$ cat src/rtl/dpram_pkg.sv
// Shared definitions for the dpram loader: controller state encoding and
// a helper that folds the byte lanes of a RAM word into an 8-bit sum.
package dpram_pkg;

  typedef enum logic [2:0] {
    ST_IDLE   = 3'd0,
    ST_LOAD   = 3'd1,
    ST_VERIFY = 3'd2,
    ST_CHECK  = 3'd3,
    ST_DONE   = 3'd4
  } state_t;

  // Widest RAM word byte_sum can fold; callers zero-extend narrower words.
  localparam int MAX_DATA_WIDTH = 256;

  // Sum of the lowest n_bytes byte lanes of word, modulo 256.
  function automatic logic [7:0] byte_sum(input logic [MAX_DATA_WIDTH-1:0] word,
                                          input int n_bytes);
    logic [7:0] sum;
    sum = '0;
    for (int i = 0; i < MAX_DATA_WIDTH / 8; i++) begin
      if (i < n_bytes) sum = sum + word[8*i +: 8];
    end
    return sum;
  endfunction

endpackage

$ cat src/rtl/dpram_loader_byte_packer.sv
// byte_packer: collects accepted stream bytes into a data_width word,
// lowest lane first, and flags the byte that completes each word.
module byte_packer #(
  parameter int data_width = 8
) (
  input  logic                  clock,
  input  logic                  reset,
  input  logic                  clear,
  input  logic                  accept,
  input  logic [7:0]            s_data,
  output logic                  word_ready,
  output logic [data_width-1:0] word
);
  localparam int BYTES = data_width / 8;
  localparam int IDX_W = (BYTES > 1) ? $clog2(BYTES) : 1;

  logic [IDX_W-1:0]      byte_idx;
  logic [data_width-1:0] lanes;

  // Merge the incoming byte into its lane so the completed word is available
  // in the same cycle as its last byte.
  // NOTE: every output of a combinational block gets a default first; a path
  // that leaves a variable unassigned would infer a latch.
  always_comb begin
    word = lanes;
    for (int i = 0; i < BYTES; i++) begin
      if (byte_idx == IDX_W'(i)) word[8*i +: 8] = s_data;
    end
    word_ready = accept && (byte_idx == IDX_W'(BYTES - 1));
  end

  // Lane register and byte counter; clear restarts packing at lane 0.
  // NOTE: the lane register is small, so it is reset along with the counter
  // to keep every flop in a known state after reset.
  always_ff @(posedge clock or posedge reset) begin
    if (reset) begin
      byte_idx <= '0;
      lanes    <= '0;
    end else if (clear) begin
      byte_idx <= '0;
    end else if (accept) begin
      lanes    <= word;
      byte_idx <= word_ready ? '0 : byte_idx + 1'b1;
    end
  end

endmodule

$ cat src/rtl/dpram_loader.sv
// dpram_loader: writes a packed byte stream into one dual-port RAM port from
// base_address, then reads the region back and compares 8-bit checksums.
module dpram_loader
  import dpram_pkg::*;
#(
  parameter int address_width = 10,
  parameter int data_width    = 8,
  parameter int base_address  = 0
) (
  input  logic                     clock,
  input  logic                     reset,
  input  logic                     start,
  input  logic [address_width:0]   length,
  input  logic                     s_valid,
  input  logic [7:0]               s_data,
  output logic                     s_ready,
  output logic                     wren,
  output logic [address_width-1:0] address,
  output logic [data_width-1:0]    data,
  input  logic [data_width-1:0]    q,
  output logic                     busy,
  output logic                     done,
  output logic                     match,
  output logic [7:0]               checksum
);
  localparam int BYTES = data_width / 8;
  localparam logic [address_width:0]   FULL = {1'b1, {address_width{1'b0}}};
  localparam logic [address_width-1:0] BASE = address_width'(base_address);
  localparam logic [address_width:0]   ONE  = (address_width + 1)'(1);

  state_t                  state, state_next;
  logic [address_width:0]  len_q, word_idx, rd_idx;
  logic                    start_ok, accept, word_ready, addr_vld, q_vld;
  logic [data_width-1:0]   packed_word;
  logic [7:0]              rd_sum;

  assign start_ok = start && (state == ST_IDLE || state == ST_DONE);
  // Ready only while words remain; drops the cycle after the last byte.
  assign s_ready  = (state == ST_LOAD) && (word_idx != len_q);
  assign accept   = s_valid && s_ready;
  assign busy     = (state == ST_LOAD) || (state == ST_VERIFY) || (state == ST_CHECK);
  assign done     = (state == ST_DONE);
  assign match    = done && (rd_sum == checksum);

  byte_packer #(.data_width(data_width)) u_packer (
    .clock      (clock),
    .reset      (reset),
    .clear      (start_ok),
    .accept     (accept),
    .s_data     (s_data),
    .word_ready (word_ready),
    .word       (packed_word)
  );

  // State register.
  // NOTE: sequential state uses non-blocking assignments so every flop
  // samples pre-edge values regardless of block ordering.
  always_ff @(posedge clock or posedge reset) begin
    if (reset) state <= ST_IDLE;
    else       state <= state_next;
  end

  // Next state. LOAD lingers one cycle past the last byte so the final
  // write pulse completes before readback starts.
  always_comb begin
    state_next = state;
    case (state)
      ST_IDLE, ST_DONE: if (start) state_next = ST_LOAD;
      ST_LOAD:          if (word_idx == len_q)
                          state_next = (len_q == '0) ? ST_DONE : ST_VERIFY;
      ST_VERIFY:        if (rd_idx == len_q) state_next = ST_CHECK;
      ST_CHECK:         state_next = ST_DONE;
      default:          state_next = ST_IDLE;
    endcase
  end

  // Write/read address generation, write strobe and both checksums.
  always_ff @(posedge clock or posedge reset) begin
    if (reset) begin
      len_q    <= '0;
      word_idx <= '0;
      rd_idx   <= '0;
      wren     <= 1'b0;
      address  <= '0;
      data     <= '0;
      checksum <= '0;
      rd_sum   <= '0;
      addr_vld <= 1'b0;
      q_vld    <= 1'b0;
    end else begin
      wren     <= 1'b0;
      addr_vld <= 1'b0;
      q_vld    <= addr_vld;
      if (start_ok) begin
        len_q    <= (length > FULL) ? FULL : length;
        word_idx <= '0;
        rd_idx   <= '0;
        checksum <= '0;
        rd_sum   <= '0;
      end
      if (accept) checksum <= checksum + s_data;
      if (word_ready) begin
        wren     <= 1'b1;
        address  <= BASE + word_idx[address_width-1:0];
        data     <= packed_word;
        word_idx <= word_idx + ONE;
      end
      // Entering VERIFY: present the first readback address immediately.
      if (state == ST_LOAD && word_idx == len_q && len_q != '0) begin
        address  <= BASE;
        rd_idx   <= ONE;
        addr_vld <= 1'b1;
      end
      if (state == ST_VERIFY && rd_idx != len_q) begin
        address  <= BASE + rd_idx[address_width-1:0];
        rd_idx   <= rd_idx + ONE;
        addr_vld <= 1'b1;
      end
      // q belongs to the address presented in the previous cycle.
      if (q_vld) rd_sum <= rd_sum + byte_sum(MAX_DATA_WIDTH'(q), BYTES);
    end
  end

endmodule

$ cat config.mk
export PLATFORM = ihp-sg13g2
export DESIGN_NAME = dpram_loader
export DESIGN_NICKNAME = d
export VERILOG_FILES = /design/src/rtl/dpram_pkg.sv /design/src/rtl/dpram_loader_byte_packer.sv /design/src/rtl/dpram_loader.sv
export SDC_FILE = /design/constraint.sdc
export NUM_CORES = 1
export LEC_CHECK = 0
export BUFFER_PORTS_ARGS = -buffer_cell sg13g2_buf_4
export CORE_MARGIN = 20
export CORE_UTILIZATION = 45
export DETAILED_ROUTE_END_ITERATION = 7
export PLACE_DENSITY = 0.69
export SLEW_MARGIN = 20
export SYNTH_ARGS = -nofsm -noshare
export SYNTH_HDL_FRONTEND = slang
export SYNTH_SLANG_ARGS = --single-unit
$ cat constraint.sdc
create_clock -name clock -period 2.1 [get_ports clock]
set_input_delay 0 -clock clock [delete_from_list [all_inputs] [get_ports clock]]
set_output_delay 0 -clock clock [all_outputs]
set_load 0.05 [all_outputs]
* Word level (Yosys, flattened, before mapping)
Cells that the tools add are included.
** Cells by class
- Add/sub/neg operators :: 5
- $lt $le $gt $ge :: 1
- Equality and inequality tests :: 12
- Mux-type cells :: 23
- Bitwise gates (word level) :: 2
- Reduce and logical (&&, ||, !) cells :: 22
** Operator list (number)
- 11-bit two-way mux :: 5
- 8-bit two-way mux :: 4
- 10-bit two-way mux :: 3
- 11-bit by 1-bit adder with 11-bit output, second input constant :: 2
- 11-bit equality test :: 2
- 11-bit inequality test :: 2
- 8-bit adder :: 2
- 3-bit two-way mux :: 4
- 3-bit one-hot mux with 4 select lines :: 1
- 11-bit greater-than comparator, second input constant :: 1
- 11-bit zero test :: 1
- 11-bit nonzero test :: 1
- 8-bit equality test :: 1
- 1-bit logical AND :: 8
- 3-bit by 2-bit equality test with 1-bit output, second input constant :: 2
- 1-bit two-way mux :: 6
- 2-bit nonzero test :: 3
- 3-bit nonzero test :: 2
- 2-bit by 1-bit inequality test with 1-bit output, second input constant :: 2
- 3-bit by 1-bit equality test with 1-bit output, second input constant :: 1
- 3-bit equality test, second input constant :: 1
- 3-bit zero test :: 1
- 1-bit logical OR :: 3
- 3-bit AND reduction :: 1
- 5 further kinds :: 6
** Storage, ports and cells
- Flip-flop bits (word level) :: 82
- Input port bits :: 31

* Longest topological paths before layout
Gate-level depths: netlist of run 1.
- Depth in word-level cells :: 7
- Gate-level depth with buffers :: 11
- Depth with buffers taken out :: 7

* Hierarchy
Synthesis of run 1 repeated with hierarchy kept, for this count alone.
** Unflattened totals
- Cells, all modules :: 556
- Area total of the unflattened synthesis :: 9046.0 um^2
** By module, submodules not included
- dpram_loader :: times used 1, cells an instance 524, area each 8185.9 um^2
- byte_packer :: times used 1, cells an instance 32, area each 860.0 um^2

* Least setup slack after synthesis of run 1
Ideal clock, no wire load.
- Path kind :: register to register
- From :: register checksum[0]
- To :: register checksum[7]
- Arrival time :: 1311 ps
- Required time :: 1983 ps
- Path slack :: 672 ps
- Cell stages (with the launch flop) :: 9
- Path buffers :: 1
- Clock period less this slack :: 1428 ps
- Path through :: dfrbpq_1 > buf_8 > nand3_1 > a221oi_1 > or2_1 > a221oi_1 > nor3_2 > xor2_1 > a21o_1
** Between the ends
- Longest elaborated chain between the ends :: 2
** RTL lines
- start, declared :: line dpram_loader.sv:24 : output logic [7:0] checksum
- start signal, assigned :: line dpram_loader.sv:101 : if (accept) checksum <= checksum + s_data;
- 8-bit adder :: line dpram_loader.sv:101
- 8-bit two-way mux :: line dpram_loader.sv:101
No other way between the ends.
A chain may end at the register's enable or synchronous reset.

* Worst setup path in the final report of run 1
- From :: register word_idx[9]
- To :: register word_idx[9]
** Between the ends
- Longest elaborated chain between the ends :: 5
- Elaborated cells between the ends (all ways) :: 7
- Classes of those cells :: 1 x add/sub; 1 x eq/ne; 1 x mux; 4 x reduce/logical
** RTL lines
- start, declared :: line dpram_loader.sv:32 : logic [address_width:0] len_q, word_idx, rd_idx;
- start signal, assigned :: line dpram_loader.sv:106 : word_idx <= word_idx + ONE;
- branches (longest 5 deep; another with 11-bit by 1-bit adder with 11-bit output)
Parallel ways; which one is timed is not known.

==> impl_metrics.toml, run 1 <==
[place]
hpwl_mm = 12.4
gp_congestion = 0.500
port_buffers = 61

[timing]
hold_viol = 0
rsz0062_at_grt = "false"
fmax_ghz = 0.525
fin_tns_setup_ns = 0
period_share = 0.908
maxSlewViolCount = 0
fin_skew_ns = 0.00522
drv_fanout = 1
relSlewSlack = 0.852
worst_pin_slew_ns = 0.370
setup_viol = 0
min_period_ns = 1.91

[synth]
synth-main-ff-cell = "dfrbpq_1"
yosys-top-cells-area = "dfrbpq_1, o21ai_1, nand2_1"
syn_area_um2 = 8300
ys_types = 38
yosysWarnings = 1
yosysTopAreaCell = "dfrbpq_1"
synth.avg_cell_area_um2 = 15.9
synth-seq-cells = 74
yosysSeqAreaShare = 0.437
synthCells = 523
synth_fp_nets = 554
synth_top_area_frac = 0.437

[grt]
track_usage = 0.0728
first_global_vias = 4051
grt_max_degree = 17
antenna_found_initial = 0
grt_pass1_wl_mm = 26.2
overflow = 0

[power]
leakage_nw = 572
power_density_nw_per_um2 = 658
peakVddDrop_v = 0.0299

[critical_path]
critPathKind = "register to register"
cp.required_ns = 2.31
arrival_ns = 2.11
start_kind = "register"
reg2reg_depth = 9
r2r_slack_ns = 0.19
r2r_start = "word_idx[9]"
crit_path_end_kind = "register"
path_max_fanout = 8
reg2reg_to = "word_idx[9]"

[min_path]
worst_hold_path.endpoint = "len_q[10]"
min_from = "length[10]"
worstHoldPathCells = 3
min_path_type = "input port to register"

[clock_network]
cts_resized = 0
cts_max_level = 4
cts_tree = "done"
insertion_delay_ns = 0.33
clk_pin_slew_ns = 0.03
cts_sinks = 74
cts-buffers-inserted = 17
cts-root-buf = "buf_4"
cts_buffer_depth = 2

[die]
core_um2 = 17900
taps = 0
rows = 35
io_pins = 62
die_h_um = 176
die_w_um = 176
start_util = 0.463
die_area_um2 = 30900

[cells_and_area]
register_area_um2 = 3630
syn2layout_area_growth_pct = 17.2
fill_cells = 1002
multiInputGateArea_um2 = 3930
drive_gt1_frac = 0.147
nets = 654
n_antenna_cell = 0
utilization = 0.543

[routing]
wl_per_cell_um = 25.7
viasPerCell = 6.20
drtIter0Drc = 185
drtAntennaViolNets = 0
via_count = 3885
drc_errors = 0
wl_mm = 16.1
drt_pass1_iterations = 4

[outcome]
failed_checks = "max-fanout violations"
status = "finished with violations"

[job]
maxCapViolations = 0
[power breakdown]
| part | internal, mW | switching (mW) |
|---|---|---|
| Sequential | 2.62 | 0.365 |
| Combinational | 1.02 | 1.42 |
| Clock | 0.582 | 0.387 |
[logic make-up after synthesis]
logic type      after synthesis  share of synthesized area
xor+xnor                     44                     0.0770
flops                        74                      0.437
simple gates                202                      0.220
buf+inv                      70                     0.0894
compound gates              120                      0.149
mux                          13                     0.0284
[how the worst max path moves through the flow]
stage	start	end	slack [ns]	cells after the start
detailed placement	len_q[8]	word_idx[9]	0.23	9
floorplan	reset	addr_vld	0.60	1
global placement	word_idx[0]	word_idx[4]	0.40	9
CTS	len_q[8]	word_idx[9]	0.20	9
global route	word_idx[1]	word_idx[9]	0.04	9
finish	word_idx[9]	word_idx[9]	0.19	9
[state kept, by name (all words and copies together), names as in the netlist]
register / flops
address: 10
wren: 1
checksum: 8
addr_vld: 1
data: 8
q_vld: 1
len_q: 11
rd_idx: 11
u_packer.byte_idx: 1
state: 3
rd_sum: 8
word_idx: 11
[critical path: stages, from the launching register on]
cell,delay (ns)
dfrbpq_1,0.27
xor2_1,0.12
nor4_2,0.15
nand4_1,0.33
nand4_1,0.26
buf_1,0.20
buf_1,0.20
nor2_1,0.08
o21ai_1,0.10
o21ai_1,0.07
[cell type report]
| type | instances | area share |
|---|---|---|
| timing repair buffer | 122 | 0.163 |
| inverter | 29 | 0.0168 |
| clock buffer | 17 | 0.0403 |
| sequential | 74 | 0.373 |
| multi-input combinational | 379 | 0.404 |
| clock inverter | 6 | 0.00336 |
[cell usage in the layout, fill, tap and decap left out, types with 4 or more instances in the layout]
| cell | n |
|---|---|
| a21o_1 | 22 |
| a21oi_1 | 13 |
| a221oi_1 | 5 |
| a22oi_1 | 13 |
| and2_1 | 14 |
| and4_1 | 4 |
| buf_1 | 32 |
| buf_4 | 62 |
| buf_8 | 16 |
| dfrbpq_1 | 74 |
| dlygate4sd3_1 | 28 |
| inv_1 | 34 |
| mux2_1 | 13 |
| nand2_1 | 56 |
| nand2b_1 | 17 |
| nand3_1 | 22 |
| nand3b_1 | 4 |
| nand4_1 | 5 |
| nor2_1 | 32 |
| nor2b_1 | 8 |
| nor3_1 | 13 |
| nor4_1 | 5 |
| o21ai_1 | 64 |
| or2_1 | 5 |
| xnor2_1 | 16 |
| xor2_1 | 28 |
[routing by layer]
layer   part of all wire  global-route usage  wire, um  vias to the layer above
Metal2              0.55               0.191      8880                     1787
Metal4             0.024                   0       388                        0
Metal3              0.42               0.110      6850                       62
Metal5                 0                   0         0                        -
Metal1                 -                   -         -                     2036
[timing repair]
item	in CTS	in global routing
hold buffers	28	0
endpoints found under the hold margin	33	0
setup buffers	0	0
[metrics by stage]
stage               area [um2]  total power [mW]  instances  hold slack [ns]  setup WS (ns)
finish                    9730              6.40        627           0.0203          0.194
CTS                       9730              6.43        627          0.00858          0.199
global route              9730              6.75        627           0.0132         0.0431
global placement          8850              5.36        576            0.172          0.399
detailed placement        8850              5.42        576            0.174          0.230
floorplan                 8300              4.85        523           0.0816          0.604
[synthesized netlist by cell type, drive strengths merged (9+ instances only)]
master	count
a21o	22
a21oi	16
a22oi	13
and2	14
buf	41
dfrbpq	74
inv	29
mux2	13
nand2	57
nand2b	17
nand3	22
nor2	34
nor2b	9
nor3	14
o21ai	64
xnor2	16
xor2	28
No activity file was read; power rests on OpenSTA's default activity.
==> run 2, diff against run 1 <==
--- a/config.mk
+++ b/config.mk
@@ -10,6 +10,7 @@
 export CORE_UTILIZATION = 45
 export DETAILED_ROUTE_END_ITERATION = 7
 export PLACE_DENSITY = 0.69
+export RECOVER_POWER = 25
 export SLEW_MARGIN = 20
 export SYNTH_ARGS = -nofsm -noshare
 export SYNTH_HDL_FRONTEND = slang
==> impl_metrics.toml, run 2 (synthesized netlist as in run 1, its figures left out) <==
[routing]
via_count = 3890
drtIter0Drc = 190
drc_errors = 0
drt_pass1_iterations = 4
wl_per_cell_um = 25.7
wl_mm = 16.1
viasPerCell = 6.20
drtAntennaViolNets = 0

[cells_and_area]
final_cells = 627
design_area_um2 = 9730
nets = 654
register_area_um2 = 3630
multiInputGateArea_um2 = 3930
syn2layout_area_growth_pct = 17.2
fill_cells = 1003
top_regs = "len_q x11, rd_idx x11, word_idx x11"
drive_gt1_frac = 0.144
n_antenna_cell = 0
final_cell_mix = "dfrbpq_1, o21ai_1, buf_4, nand2_1, inv_1"
layout_commonest_cell = "dfrbpq_1"

[clock_network]
cts_tree = "done"
cts_setup_buffers = 0
cts-buffers-inserted = 17
cts_max_level = 4
clk_pin_slew_ns = 0.03
cts-root-buf = "buf_4"
cts_sinks = 74
cts_buffer_depth = 2
insertion_delay_ns = 0.33

[critical_path]
cpMaxStageDelayCell = "nand4_1"
arrival_ns = 2.12
start_kind = "register"
reg2reg_depth = 9
crit_path_start = "word_idx[0]"
crit_path_end_kind = "register"
cp.required_ns = 2.31
path_max_fanout = 8
reg2reg_to = "word_idx[9]"
critPathMaxStageDelay_ns = 0.33
critPathKind = "register to register"
r2r_start = "word_idx[0]"
r2r_slack_ns = 0.19
setup.worst_path.end = "word_idx[9]"
worstPathCellList = "xor2_1 -> nor4_2 -> nand4_1 -> nand4_1 -> buf_1 -> buf_1 -> nor2_1 -> o21ai_1 -> o21ai_1"

[min_path]
min_path_type = "input port to register"

[grt]
grtUsagemetal2 = 0.191
antenna_found_initial = 0
grt_max_degree = 17
first_global_vias = 4051
grt_pass1_wl_mm = 26.2
use_metal3 = 0.110
track_usage = 0.0728
overflow = 0
grt_busiest_layer = "Metal2"
gr-usage-metal4 = 0

[power]
finalPower_mw = 6.40
power_density_nw_per_um2 = 658
peakVddDrop_v = 0.0299
leakage_nw = 572

[die]
die_w_um = 176
rows = 35
core_um2 = 17900
die_h_um = 176
taps = 0
start_util = 0.463
die_area_um2 = 30900
io_pins = 62

[outcome]
failed_checks = "max-fanout violations"
status = "finished with violations"

[timing]
fin_tns_setup_ns = 0
drv_fanout = 1
fmax_ghz = 0.524
fin_skew_ns = 0.00518
maxSlewViolCount = 0
min_period_ns = 1.91
hold-worst-slack_ns = 0.0192
rsz0062_at_grt = "false"
hold_viol = 0
setup_viol = 0
worst_pin_slew_ns = 0.370
relSlewSlack = 0.852
period_share = 0.909

[place]
port_buffers = 61
hpwl_mm = 12.4
placed_area_um2 = 8850
gp_congestion = 0.500
placed_cells = 576

[job]
maxCapViolations = 0
==> run 2: changes by cell type in the layout (fill, tap and decap cells not counted), sizes merged <==
cell	change
buf	-1
dlygate4sd2	+1
==> run 2: final cells by class <==
class / count / area share
Clock buffer: 17 / 0.0403
Clock inverter: 6 / 0.00336
Inverter: 29 / 0.0168
Multi-Input combinational cell: 379 / 0.404
Sequential cell: 74 / 0.373
Timing Repair Buffer: 122 / 0.163
==> run 2: worst min-delay path by stage <==
stage | from | endpoint | slack (ns) | depth (start not counted)
global route | length[10] | len_q[10] | 0.01 | 3
CTS | length[10] | len_q[10] | 0.009 | 3
global placement | start | state[2] | 0.17 | 2
finish | length[10] | len_q[10] | 0.02 | 3
floorplan | start | state[2] | 0.08 | 1
detailed placement | start | state[2] | 0.17 | 2
==> run 2: through the flow <==
step	setup slack, ns	utilization
final	0.190	0.543
after floorplan	0.604	-
after CTS	0.199	0.543
after detailed placement	0.230	0.494
after global routing	0.0431	0.543
after global placement	0.399	0.494
==> run 2: what timing repair did <==
| action | in CTS | in global routing |
|---|---|---|
| resized for setup | 0 | 0 |
| hold buffers | 28 | 0 |
| hold endpoints to repair | 33 | 0 |
==> run 2: routing by layer <==
metal   wire length, um  vias to the layer above  part of all wire
Metal4              386                        0             0.024
Metal3             6860                       60              0.43
Metal1                -                     2037                 -
Metal2             8880                     1793              0.55
Metal5                0                        -                 0
==> run 2: critical path, delay by kind of cell, from the launching register on <==
kind                   cells  cell delay, ns
AO/OA/AOI/OAI              2            0.17
flip-flops                 1            0.27
AND/OR/NAND/NOR            4            0.83
XOR/XNOR                   1            0.12
buffers and inverters      2            0.40
==> run 2: report_power, final <==
part           internal, mW  total (mW)  switching, mW
clock                 0.582       0.970          0.387
combinational          1.02        2.44           1.42
sequential             2.62        2.99          0.365
==> run 3, diff against run 2 <==
--- a/config.mk
+++ b/config.mk
@@ -7,9 +7,9 @@
 export LEC_CHECK = 0
 export BUFFER_PORTS_ARGS = -buffer_cell sg13g2_buf_4
 export CORE_MARGIN = 20
-export CORE_UTILIZATION = 45
+export CORE_UTILIZATION = 25
 export DETAILED_ROUTE_END_ITERATION = 7
-export PLACE_DENSITY = 0.69
+export PLACE_DENSITY = 0.44
 export RECOVER_POWER = 25
 export SLEW_MARGIN = 20
 export SYNTH_ARGS = -nofsm -noshare
==> constraint.sdc (replaced) <==
create_clock -name clock -period 2.2 [get_ports clock]
set_input_delay 0 -clock clock [delete_from_list [all_inputs] [get_ports clock]]
set_output_delay 0 -clock clock [all_outputs]
set_load 0.05 [all_outputs]
==> impl_metrics.toml, run 3 (synthesized netlist as in run 1, its figures left out) <==
[timing]
period_share = 0.837
drv_fanout = 1
fin_skew_ns = 0.00562
fmax_ghz = 0.543
relSlewSlack = 0.810
worst_slack_ns = 0.358
rsz0062_at_grt = "false"
setup_viol = 0
fin_tns_setup_ns = 0
min_period_ns = 1.84
maxSlewViolCount = 0
hold_viol = 0
worst_pin_slew_ns = 0.477

[routing]
drt_pass1_iterations = 4
drtAntennaViolNets = 0
wl_mm = 18.3
via_count = 3870
wl_per_cell_um = 29.1
dr_wl_metal3_mm = 8.76
drt-metal2-wl_mm = 9.23
metal4WireLength_um = 270
drtIter0Drc = 165
drc_errors = 0
viasPerCell = 6.16

[outcome]
failed_checks = "max-fanout violations"
status = "finished with violations"

[die]
die_w_um = 222
core_um2 = 32300
io_pins = 62
start_util = 0.257
taps = 0
rows = 47
die_h_um = 222
die_area_um2 = 49400

[clock_network]
cts_max_level = 4
cts_resized = 0
cts-buffers-inserted = 17
cts_buffer_depth = 2
insertion_delay_ns = 0.30
cts_tree = "done"
cts-root-buf = "buf_8"
cts_sinks = 74
clk_pin_slew_ns = 0.03

[critical_path]
crit_family = "simple AND/OR/NAND/NOR gates"
start_kind = "register"
critPathKind = "register to register"
path_max_fanout = 8
cpMaxStageDelayCell = "nand4_1"
crit_path_end_kind = "register"
worstPathCellList = "xor2_1 -> nor4_2 -> nand4_1 -> nand4_1 -> buf_1 -> buf_1 -> o21ai_1 -> a22oi_1"
arrival_ns = 2.01
r2r_slack_ns = 0.36
critPathMaxStageDelay_ns = 0.43
cp.required_ns = 2.37
crit_buf_inv = 2

[power]
power.switching_mw = 2.22
peakVddDrop_v = 0.00713
power_density_nw_per_um2 = 672
p_sw_frac = 0.333
comb_power_share = 0.333
leakage_nw = 1460
seqPwrFrac = 0.431
p_clk_frac = 0.236
intPower_mw = 4.44

[place]
gp_congestion = 0.484
placed_cells = 577
port_buffers = 61
place_ws_ns = 0.382
hpwl_mm = 14.2
placed_area_um2 = 8850

[cells_and_area]
top_regs = "len_q x11, rd_idx x11, word_idx x11"
final_cells = 628
n_antenna_cell = 0
utilization = 0.306
syn2layout_area_growth_pct = 19.3
nets = 655
layout_commonest_cell = "dfrbpq_1"
design_area_um2 = 9900
drive_gt1_frac = 0.102
final_cell_mix = "dfrbpq_1, o21ai_1, buf_1, nand2_1"

[min_path]
min_path_type = "input port to register"

[grt]
first_global_vias = 4130
antenna_found_initial = 0
track_usage = 0.0508
grt_pass1_wl_mm = 28.4
overflow = 0
grt_max_degree = 17

[job]
maxCapViolations = 0
[run 3: cell count changes in the layout (fill, tap and decap cells not counted)]
cell / previous run / this run
buf_16: 0 / 16
buf_4: 61 / 34
buf_8: 16 / 1
buf_1: 33 / 60
[run 3: routing by layer]
metal / part of all wire / vias to the layer above / track usage
Metal3: 0.48 / 48 / 0.0891
Metal4: 0.015 / 2 / 0
Metal2: 0.51 / 1782 / 0.117
Metal1: - / 2038 / -
Metal5: 0.00066 / - / 0
[run 3: layout make-up]
| class | count | area [um2] |
|---|---|---|
| clock buffer | 17 | 749 |
| clock inverter | 6 | 32.7 |
| multi-input combinational | 379 | 3930 |
| timing repair buffer | 123 | 1400 |
| fill | 2159 | 22400 |
| inverter | 29 | 163 |
| sequential | 74 | 3630 |
[run 3: repair_timing]
action / CTS / global route
setup buffers: 0 / 0
hold buffers: 28 / 0
hold endpoints to repair: 27 / 0
[run 3: through the flow]
stage / power [mW] / hold WS [ns]
floorplan: 4.63 / 0.0816
global placement: 5.24 / 0.179
detailed placement: 5.25 / 0.177
CTS: 6.87 / 0.0156
global route: 7.03 / 0.0205
finish: 6.66 / 0.0275
[run 3: worst min-delay path, delay by kind of cell]
kind	cells	cell delay, ns
compound gates	1	0.08
buf+inv	1	0.07
simple gates	1	0.04
xor+xnor	1	0.10
[run 3: path summary, 6_finish.rpt]
| kind | startpoint | to | depth (start not counted) |
|---|---|---|---|
| worst max-delay path | word_idx[0] | address[9] | 8 |
| worst min-delay path | q[2] | rd_sum[2] | 4 |
| worst max register to register | word_idx[0] | address[9] | 8 |
| worst min register to register | addr_vld | q_vld | 0 |
| max in group asynchronous | reset | len_q[4] | 6 |
| min in group asynchronous | reset | rd_sum[7] | 3 |
[run 3: power by group through the flow]
stage	logic, mW	clock network, mW	registers [mW]
finish	2.22	1.57	2.87
global route	2.44	1.65	2.94
CTS	2.38	1.60	2.90
detailed placement	2.35	0	2.90
global placement	2.34	0	2.90
floorplan	1.55	0	3.08
